**config.mk**
```make
export PLATFORM = ihp-sg13g2
export DESIGN_NAME = countdown_timer
export DESIGN_NICKNAME = d
export VERILOG_FILES = /design/src/rtl/countdown_timer.sv
export SDC_FILE = /design/constraint.sdc
export NUM_CORES = 1
export LEC_CHECK = 0
export ABC_AREA = 0
export BUFFER_PORTS_ARGS = -buffer_cell sg13g2_buf_2
export CORE_AREA = 24 24 87 90
export DETAILED_ROUTE_END_ITERATION = 16
export DIE_AREA = 0 0 111 114
export MAX_ROUTING_LAYER = Metal4
export PLACE_DENSITY = 0.4
export SETUP_SLACK_MARGIN = 0.2
export SLEW_MARGIN = 30
export SYNTH_ARGS = -nofsm -noshare
export SYNTH_HDL_FRONTEND = slang
export SYNTH_SLANG_ARGS = --single-unit
```
**constraint.sdc**
```tcl
create_clock -name clk -period 1.8 [get_ports clk]
set_input_delay 0 -clock clk [delete_from_list [all_inputs] [get_ports clk]]
set_output_delay 0 -clock clk [all_outputs]
set_load 0.005 [all_outputs]
```
**src/rtl/countdown_timer.sv**
```systemverilog
// Loadable N-bit down-counter with start/stop/pause control, busy/paused status and a done pulse at expiry.
// Build option: define COUNTDOWN_AUTORELOAD_EN to reload and keep running on expiry (periodic done).
module countdown_timer #(
  parameter int N = 4
) (
  input  logic         clk,
  input  logic         reset,
  input  logic         load,
  input  logic [N-1:0] load_value,
  input  logic         start,
  input  logic         stop,
  input  logic         pause,
  output logic [N-1:0] q,
  output logic         busy,
  output logic         done,
  output logic         paused
);

  typedef enum logic [1:0] {IDLE, RUN, HOLD} state_t;

  localparam logic [N-1:0] ONE = 1;

  state_t       state, state_nx;
  logic [N-1:0] q_nx;
  logic [N-1:0] reload, reload_nx;
  logic         done_nx;

  function automatic logic [N-1:0] dec(input logic [N-1:0] v);
    return v - ONE;
  endfunction

  always_comb begin
    state_nx  = state;
    q_nx      = q;
    reload_nx = reload;
    done_nx   = 1'b0;
    case (state)
      IDLE: begin
        if (load) begin
          q_nx      = load_value;
          reload_nx = load_value;
        end else if (start) begin
          // Starting an already-expired count reports expiry without running.
          if (q != '0) state_nx = RUN;
          else         done_nx  = 1'b1;
        end
      end
      RUN: begin
        if (stop) begin
          state_nx = IDLE;
        end else if (pause) begin
          state_nx = HOLD;
        end else if (q > ONE) begin
          q_nx = dec(q);
        end else begin
          done_nx = 1'b1;
`ifdef COUNTDOWN_AUTORELOAD_EN
          q_nx = reload;
`else
          q_nx     = '0;
          state_nx = IDLE;
`endif
        end
      end
      HOLD: begin
        // Resuming spends one cycle in RUN before the next decrement.
        if (stop)        state_nx = IDLE;
        else if (!pause) state_nx = RUN;
      end
      default: state_nx = IDLE;
    endcase
  end

  always_ff @(posedge clk or negedge reset) begin
    if (!reset) begin
      state  <= IDLE;
      q      <= '0;
      reload <= '0;
      done   <= 1'b0;
      busy   <= 1'b0;
      paused <= 1'b0;
    end else begin
      state  <= state_nx;
      q      <= q_nx;
      reload <= reload_nx;
      done   <= done_nx;
      busy   <= (state_nx != IDLE);
      paused <= (state_nx == HOLD);
    end
  end

endmodule

```
==> results of run 1 <==
## logic make-up (layout without fill, tap and decap cells)
kind of cell,Yosys count,in the layout,synth area share (%)
and+or+nand+nor,26,26,29.9
AOI/OAI and AO/OA,15,15,18.1
DFF,8,8,48.9
buffers and inverters,3,21,3.17
## layout make-up
type	count	area [um^2]	area share (%)
clock buffers	3	27.2	2.84
inverters	2	10.9	1.13
multi-input cells	41	385	40.1
repair buffers	16	145	15.1
flip-flops and latches	8	392	40.8
## flip-flops by register name, summed over array words and instances, names as in the netlist
signal	flops
state	1
paused	1
busy	1
q	4
done	1
## worst max-delay path, delay by kind of cell, from the launching register on
family / cells / cell delay (ns)
flops: 1 / 0.26
simple gates: 1 / 0.15
compound gates: 3 / 0.39
## worst max-delay path by stage
stage / from / to / slack, ns / depth (start not counted)
after detailed placement: state[0] / q[2] / 0.88 / 4
after global routing: state[0] / q[2] / 0.79 / 4
final: state[0] / q[2] / 0.88 / 4
after floorplan: state[0] / q[3] / 1.03 / 5
after global placement: state[0] / q[3] / 0.90 / 4
after CTS: state[0] / q[2] / 0.89 / 4
## layout by cell type, fill, tap and decap left out
| master | instances |
|---|---|
| nor2_1 | 5 |
| nand2b_2 | 1 |
| nor3_1 | 2 |
| a22oi_1 | 5 |
| dfrbpq_1 | 8 |
| nor2_2 | 2 |
| nor2b_1 | 3 |
| o21ai_1 | 7 |
| nand2b_1 | 2 |
| a21oi_1 | 3 |
| or3_1 | 1 |
| nand3_1 | 1 |
| nand2_1 | 4 |
| nor4_1 | 2 |
| inv_1 | 2 |
| and2_1 | 2 |
| nor2b_2 | 1 |
| buf_2 | 19 |
## layer usage
metal   routed length (um)  share of wire, %  up-vias  track usage [%]
Metal5                   0                 0        -                -
Metal4                   7              0.38        0                0
Metal3                 908                49        4             3.58
Metal2                 938                51      204             5.21
Metal1                   -                 -      226                -
## stage by stage
stage               worst slack [ns]  cell area (um^2)
floorplan                       1.03               802
global placement               0.897               933
detailed placement             0.880               933
CTS                            0.890               960
global route                   0.791               960
finish                         0.883               960
## power by group
part / total, uW / switching [uW] / internal, uW
registers: 349 / 43.8 / 305
clock network: 69.7 / 36.6 / 32.9
logic: 140 / 71.9 / 68.3
total: 558 / 152 / 406
==> flow_metrics.env, run 1 <==
export IMPL_finalWeightedCongestion=0.611
export IMPL_core_area_um2=3800
export IMPL_start_util_pct=21.1
export IMPL_ctsLongestPathBuffers=2
export IMPL_setup_violations_final=0
export IMPL_hold_path_startpoint="load_value[3]"
export IMPL_crit_reg2reg_capture="q[2]"
export IMPL_cp_arrival_ns=0.95
export IMPL_io_pin_count=17
export IMPL_finalNonFillerCells=70
export IMPL_hpwl_mm=1.50
export IMPL_max_vdd_ir_drop_uv=1490
export IMPL_powerDensity_nw_per_um2=582
export IMPL_die_h_um=114
export IMPL_drtAntennaViolNets=0
export IMPL_post_route_period_util_pct=51.0
export IMPL_hold_ws_ns=0.0117
export IMPL_antenna_cells=0
export IMPL_fin_nets=82
export IMPL_rsz0062_at_grt="false"
export IMPL_synth_area_leaders="dfrbpq_1 49%, o21ai_1 7.9%, a22oi_1 6.8%"
export IMPL_finalPower_uw=558
export IMPL_grt_max_degree=9
export IMPL_route_detailed_drc=0
export IMPL_reg2reg_depth=4
export IMPL_ys_seq_area_share_pct=48.9
export IMPL_yosysTopAreaCellShare_pct=48.9
export IMPL_ys_warnings_count=1
export IMPL_wl_mm=1.85
export IMPL_max_cap_violations=0
export IMPL_yosysTopAreaCell="dfrbpq_1"
export IMPL_grt_pass1_wl_mm=2.82
export IMPL_cts_tree="done"
export IMPL_viasPerCell=6.20
export IMPL_crit_chain="nor2b_2 > a22oi_1 > o21ai_1 > o21ai_1"
export IMPL_relSlewSlack_pct=88.6
export IMPL_p_leak_uw=0.177
export IMPL_numCtsBuffers=3
export IMPL_clk_pin_slew_ns=0.05
export IMPL_hold_end="q[3]"
export IMPL_hold_depth=3
export IMPL_grt_pass1_vias=463
export IMPL_synth_cell_types=18
export IMPL_drt_initial_drc_count=34
export IMPL_outcome="finished clean"
export IMPL_start_kind="flop"
export IMPL_cts_resized_gates=0
export IMPL_wire_per_inst_um=26.5
export IMPL_synth_commonest_cells="8 x dfrbpq_1, 7 x o21ai_1, 5 x a22oi_1, 5 x nor2_1, 4 x nand2_1"
export IMPL_hold_buffers=0
export IMPL_n_fill_cell=285
export IMPL_slew_violations=0
export IMPL_syn_inst=52
export IMPL_crit_path_end_kind="flop"
export IMPL_post_cts_setup_buffer_count=0
export IMPL_worstPathMaxFanout=8
export IMPL_clock_sinks=8
export IMPL_ctsRootBufferMaster="buf_2"
export IMPL_worstMarginPinSlew_ns=0.286
export IMPL_place_inst=67
export IMPL_die_w_um=111
export IMPL_crit_top_cell="o21ai_1"
export IMPL_antenna_found_initial=0
export IMPL_synthFlopType="dfrbpq_1"
export IMPL_die_area_um2=12700
export IMPL_fin_util_pct=25.2
export IMPL_vias=434
export IMPL_yosysMostFrequentCell="dfrbpq_1"
export IMPL_fmax_ghz=1.09
export IMPL_h_tree_depth=1
export IMPL_syn_area_um2=802
export IMPL_critical_path_class="flop to flop"
export IMPL_critical_path_slowest_cell="dfrbpq_1"
export IMPL_drv_fanout=0
export IMPL_hold_class="input pin to flop"
export IMPL_finClkSkew_ns=0.00269
export IMPL_ys_ff_latch=8
export IMPL_overflow=0
export IMPL_tns_ns=0
export IMPL_grt_usage_pct=3.00
export IMPL_cpPeakStageDelay_ns=0.26
export IMPL_hold_viol_final=0
export IMPL_period_needed_ns=0.917
export IMPL_r2r_start="state[0]"
export IMPL_rows=16
export IMPL_synth_nets=62
export IMPL_syn_to_final_growth_pct=19.7
export IMPL_synth_avg_cell_area_um2=15.4
export IMPL_firstDrtPassIters=3
export IMPL_io_buffers=16
export IMPL_required_ns=1.83
export IMPL_n_tap_cell=0
export IMPL_clk_insertion_delay_late_ns=0.15
export IMPL_layout_drive_gt1_share_pct=32.9
export IMPL_rrSetupSlack_ns=0.88
Power figures use the tool's default switching activity.
==> run 2, diff against run 1 <==
==> constraint.sdc (replaced) <==
create_clock -name clk -period 0.9 [get_ports clk]
set_input_delay 0 -clock clk [delete_from_list [all_inputs] [get_ports clk]]
set_output_delay 0 -clock clk [all_outputs]
set_load 0.005 [all_outputs]
==> run 2 against run 1 <==
Critical path depth rose by 1; critical path type unchanged; non-clock buffer count is 25 higher; fmax rose by 6.3%; clock-buffer cell count is the same; die area did not move; cell area increased by 30%; wire length grew 23%; largest power group unchanged; critical endpoint unchanged; combinational power rose to 3.5 times the previous value.
==> flow_metrics.env, run 2 (synthesized netlist as in run 1, its figures left out) <==
export IMPL_top_register="q"
export IMPL_viasPerCell=5.54
export IMPL_routed_wl_metal3_um=935
export IMPL_clk_insertion_delay_late_ns=0.15
export IMPL_hold_viol_final=0
export IMPL_antenna_cells=0
export IMPL_final_common_cell="buf_2"
export IMPL_p_switching_uw=402
export IMPL_grt_usage_pct=3.62
export IMPL_required_ns=0.93
export IMPL_p_int_uw=960
export IMPL_hpwl_mm=1.54
export IMPL_ctsLongestPathBuffers=2
export IMPL_outcome="finished clean"
export IMPL_vias=526
export IMPL_crit_chain="nor2b_2 > a22oi_1 > buf_2 > buf_1 > o21ai_1"
export IMPL_overflow=0
export IMPL_max_vdd_ir_drop_uv=3400
export IMPL_drv_fanout=0
export IMPL_cpPeakStageDelay_ns=0.22
export IMPL_fin_nets=107
export IMPL_p_comb_share_pct=36.1
export IMPL_start_kind="flop"
export IMPL_period_needed_ns=0.863
export IMPL_power_share_clock_pct=10.7
export IMPL_layout_drive_gt1_share_pct=42.1
export IMPL_crit_path_end_kind="flop"
export IMPL_sw_frac_of_total_pct=29.5
export IMPL_wl_mm=2.28
export IMPL_n_tap_cell=0
export IMPL_route_detailed_drc=0
export IMPL_firstDrtPassIters=3
export IMPL_tns_ns=0
export IMPL_relSlewSlack_pct=93.3
export IMPL_p_leak_uw=0.167
export IMPL_start_util_pct=21.1
export IMPL_cts_tree="done"
export IMPL_finClkSkew_ns=0.00284
export IMPL_grt_max_degree=9
export IMPL_powerDensity_nw_per_um2=1090
export IMPL_setup_violations_final=0
export IMPL_io_buffers=16
export IMPL_n_fill_cell=258
export IMPL_largest_reg_flops=4
export IMPL_fmax_ghz=1.16
export IMPL_hold_class="input pin to flop"
export IMPL_critical_path_slowest_cell="dfrbpq_2"
export IMPL_grt_pass1_wl_mm=3.30
export IMPL_multi_input_area_um2=434
export IMPL_drt_initial_drc_count=33
export IMPL_numCtsBuffers=3
export IMPL_cp_arrival_ns=0.89
export IMPL_post_route_period_util_pct=95.9
export IMPL_clk_pin_slew_ns=0.05
export IMPL_rsz0062_at_grt="true"
export IMPL_mostFrequentLayoutCells="22 x buf_2, 19 x buf_1, 7 x o21ai_1"
export IMPL_grt_pass1_vias=475
export IMPL_io_pin_count=17
export IMPL_syn_to_final_growth_pct=55.4
export IMPL_die_area_um2=12700
export IMPL_fin_util_pct=32.8
export IMPL_slew_violations=0
export IMPL_ff_latch_area_um2=401
export IMPL_antenna_found_initial=0
export IMPL_critical_path_class="flop to flop"
export IMPL_wire_per_inst_um=24.0
export IMPL_finalWeightedCongestion=0.611
export IMPL_clock_sinks=8
export IMPL_rows=16
export IMPL_wl_metal2_mm=1.29
export IMPL_ctsRootBufferMaster="buf_2"
export IMPL_core_area_um2=3800
export IMPL_wl_metal4_um=47
export IMPL_die_w_um=111
export IMPL_max_cap_violations=0
export IMPL_drtAntennaViolNets=0
export IMPL_h_tree_depth=1
export IMPL_p_seq_share_pct=53.1
export IMPL_die_h_um=114
export IMPL_worstMarginPinSlew_ns=0.169
export IMPL_worstPathMaxFanout=5
-- run 2: path summary, 6_finish.rpt --
check                       end  startpoint  cells past startpoint  slack (ns)
min in group asynchronous  q[2]       reset                      1        0.10
max in group asynchronous  done       reset                      1        0.77
min reg2reg                done      paused                      1        0.30
min                        q[3]        load                      3        0.02
max                        q[2]    state[0]                      5        0.04
max reg2reg                q[2]    state[0]                      5        0.04
-- run 2: stage by stage --
step	total power, uW	instance area, um^2	cells	hold WS [ns]	setup WS [ns]
6_report	1360	1250	95	0.0209	0.0372
5_1_grt	1440	1250	95	0.00819	-0.0273
4_1_cts	1230	1080	82	0.00544	0.117
3_5_place_dp	1020	960	70	0.174	0.0487
3_3_place_gp	1030	960	70	0.176	0.0475
2_1_floorplan	858	806	52	0.0948	0.183
-- run 2: layout make-up --
class | count | area share [%]
Clock buffer | 3 | 2.18
Sequential cell | 8 | 32.2
Inverter | 2 | 0.873
Multi-Input combinational cell | 41 | 34.8
Timing Repair Buffer | 41 | 30.0
-- run 2: per-layer routing --
metal | vias to the layer above | part of all wire (%) | GRT usage, %
Metal1 | 279 | - | -
Metal2 | 236 | 57 | 7.44
Metal3 | 11 | 41 | 3.47
Metal4 | 0 | 2.1 | 0
Metal5 | - | 0 | -
-- run 2: worst max-delay path, delay by kind of cell, from the launching register on --
family / cells / cell delay (ns)
AO/OA/AOI/OAI: 2 / 0.19
buffers and inverters: 2 / 0.20
flip-flops: 1 / 0.22
AND/OR/NAND/NOR: 1 / 0.12
-- run 2: power groups by stage --
stage | sequential, uW | combinational [uW] | clock, uW
finish | 723 | 492 | 146
global route | 733 | 548 | 163
CTS | 710 | 368 | 151
detailed placement | 698 | 321 | 0
global placement | 702 | 327 | 0
floorplan | 689 | 170 | 0
-- run 2: what timing repair did --
item / in CTS / in global routing
setup buffers: 9 / 12
setup endpoints to repair: 7 / 8
endpoints found under the hold margin: 0 / 1
hold buffers: 0 / 1
pin swaps: 2 / 7
resized for setup: 5 / 10
==> run 3, diff against run 2 <==
--- a/config.mk
+++ b/config.mk
@@ -7,11 +7,13 @@
 export LEC_CHECK = 0
 export ABC_AREA = 0
 export BUFFER_PORTS_ARGS = -buffer_cell sg13g2_buf_2
+export CELL_PAD_IN_SITES_DETAIL_PLACEMENT = 1
+export CELL_PAD_IN_SITES_GLOBAL_PLACEMENT = 2
 export CORE_AREA = 24 24 87 90
 export DETAILED_ROUTE_END_ITERATION = 16
 export DIE_AREA = 0 0 111 114
 export MAX_ROUTING_LAYER = Metal4
-export PLACE_DENSITY = 0.4
+export PLACE_DENSITY = 0.58
 export SETUP_SLACK_MARGIN = 0.2
 export SLEW_MARGIN = 30
 export SYNTH_ARGS = -nofsm -noshare
==> run 3 against run 2 <==
Power decreased by 7.1%; sequential power decreased by 2%; utilization is 3.3 points lower; cell area shrank 10%; global-route usage shrank 0.17 points; non-clock buffer count decreased by 12; first-iteration DRC count down 21%; clock skew is 0.0063 ns higher; critical path type unchanged; combinational power is 19% lower; sequential cell count is the same; register-to-register slack better by 0.06 ns; clock power is 11% higher.
==> flow_metrics.env, run 3 (synthesized netlist as in run 1, its figures left out) <==
export IMPL_multi_input_area_um2=396
export IMPL_required_ns=0.94
export IMPL_hold_class="input pin to flop"
export IMPL_relSlewSlack_pct=93.3
export IMPL_rrSetupSlack_ns=0.1
export IMPL_numCtsBuffers=3
export IMPL_n_fill_cell=300
export IMPL_final_common_cell="buf_2"
export IMPL_mostFrequentLayoutCells="22 x buf_2, 9 x buf_1, 7 x o21ai_1"
export IMPL_hold_depth=3
export IMPL_die_h_um=114
export IMPL_die_area_um2=12700
export IMPL_critPathTopFamily="flip-flops"
export IMPL_ctsRootBufferMaster="buf_2"
export IMPL_io_buffers=16
export IMPL_post_route_period_util_pct=89.2
export IMPL_crit_chain="nor2b_2 > a22oi_1 > buf_8 > buf_2 > o21ai_1"
export IMPL_path_buf_inv=2
export IMPL_cp_arrival_ns=0.84
export IMPL_hold_viol_final=0
export IMPL_die_w_um=111
export IMPL_drt_initial_drc_count=26
export IMPL_fin_ws_ns=0.0976
export IMPL_period_needed_ns=0.802
export IMPL_grt_pass1_vias=490
export IMPL_syn_to_final_growth_pct=39.6
export IMPL_overflow=0
export IMPL_drtAntennaViolNets=0
export IMPL_worstPathMaxFanout=6
export IMPL_critical_path_class="flop to flop"
export IMPL_route_detailed_drc=0
export IMPL_finalPower_uw=1260
export IMPL_antenna_cells=0
export IMPL_start_util_pct=21.1
export IMPL_cpPeakStageDelay_ns=0.23
export IMPL_finalWeightedCongestion=0.590
export IMPL_firstDrtPassIters=4
export IMPL_finClkSkew_ns=0.00917
export IMPL_wl_metal2_mm=1.05
export IMPL_grt_usage_pct=3.45
export IMPL_ctsLongestPathBuffers=2
export IMPL_max_vdd_ir_drop_uv=5480
export IMPL_io_pin_count=17
export IMPL_cts_tree="done"
export IMPL_fin_nets=95
export IMPL_wl_mm=2.16
export IMPL_routed_wl_metal3_mm=1.08
export IMPL_start_kind="flop"
export IMPL_grt_pass1_wl_mm=3.26
export IMPL_top_register="q"
export IMPL_setup_violations_final=0
export IMPL_crit_path_end_kind="flop"
export IMPL_critical_path_slowest_cell="dfrbpq_2"
export IMPL_hold_path_startpoint="load_value[3]"
export IMPL_pre_cts_ws_ns=0.0525
export IMPL_rows=16
export IMPL_clk_pin_slew_ns=0.06
export IMPL_wl_metal4_um=25
export IMPL_grt_max_degree=9
export IMPL_tns_ns=0
export IMPL_hpwl_mm=1.67
export IMPL_crit_reg2reg_capture="q[1]"
export IMPL_worstMarginPinSlew_ns=0.169
export IMPL_clock_sinks=8
export IMPL_drv_fanout=0
export IMPL_n_tap_cell=0
export IMPL_hold_end="q[3]"
export IMPL_max_cap_violations=0
export IMPL_r2r_start="state[0]"
export IMPL_rsz0062_at_grt="true"
export IMPL_wire_per_inst_um=25.7
export IMPL_layout_drive_gt1_share_pct=40.5
export IMPL_outcome="finished clean"
export IMPL_h_tree_depth=1
export IMPL_clk_insertion_delay_late_ns=0.16
export IMPL_ff_latch_area_um2=401
export IMPL_largest_reg_flops=4
export IMPL_core_area_um2=3800
export IMPL_reg2reg_depth=5
export IMPL_powerDensity_nw_per_um2=1130
export IMPL_viasPerCell=5.50
export IMPL_fmax_ghz=1.25
export IMPL_slew_violations=0
export IMPL_antenna_found_initial=0
export IMPL_p_leak_uw=0.164
export IMPL_vias=462
==> run 3: cell count changes in the layout (fill, tap and decap cells not counted), sizes merged <==
| cell | previous run | this run |
|---|---|---|
| buf | 43 | 33 |
| dlygate4sd3 | 1 | 0 |
==> run 3: stage by stage <==
step / util, % / instance area [um^2] / instances / hold WS (ns)
after floorplan: - / 806 / 52 / 0.0948
after global placement: 25.4 / 965 / 71 / 0.179
after detailed placement: 25.4 / 965 / 71 / 0.177
after CTS: 28.3 / 1080 / 81 / 0.00537
after global routing: 29.4 / 1120 / 84 / 0.0127
final: 29.4 / 1120 / 84 / 0.00870
==> run 3: timing repair <==
action                                  4_1_cts  5_1_grt
hold buffers                                  0        0
gates resized for setup                       4        5
endpoints found under the setup margin        8        8
pin swaps                                     4        5
setup buffers                                 6        3
==> run 3: power by group <==
group          internal, uW  switching, uW  total, uW
registers               622           83.8        705
logic                   212            185        397
clock network          78.4           83.5        162
total                   912            352       1260
==> run 3: area by class of cell <==
type | count | share of cell area (%)
Multi-Input combinational cell | 41 | 35.3
Clock buffer | 4 | 3.08
Timing Repair Buffer | 29 | 24.8
Inverter | 2 | 0.972
Sequential cell | 8 | 35.8
==> run 3: worst max path at each step <==
stage | startpoint | end | slack [ns] | cells past startpoint
floorplan | state[0] | q[3] | 0.18 | 5
global placement | state[0] | q[1] | 0.04 | 4
detailed placement | state[0] | q[0] | 0.05 | 4
CTS | state[0] | busy | 0.12 | 5
global route | state[0] | q[3] | 0.05 | 5
finish | state[0] | q[1] | 0.1 | 5
==> run 3: routing by layer <==
layer | track usage [%] | up-vias | part of all wire [%]
Metal3 | 4.43 | 8 | 50
Metal5 | - | - | 0
Metal4 | 0 | 0 | 1.2
Metal2 | 5.55 | 200 | 49
Metal1 | - | 254 | -
==> run 3: worst reg2reg max path: stages, from the launching register on <==
cell,delay [ns]
dfrbpq_2,0.23
nor2b_2,0.13
a22oi_1,0.09
buf_8,0.10
buf_2,0.08
o21ai_1,0.07
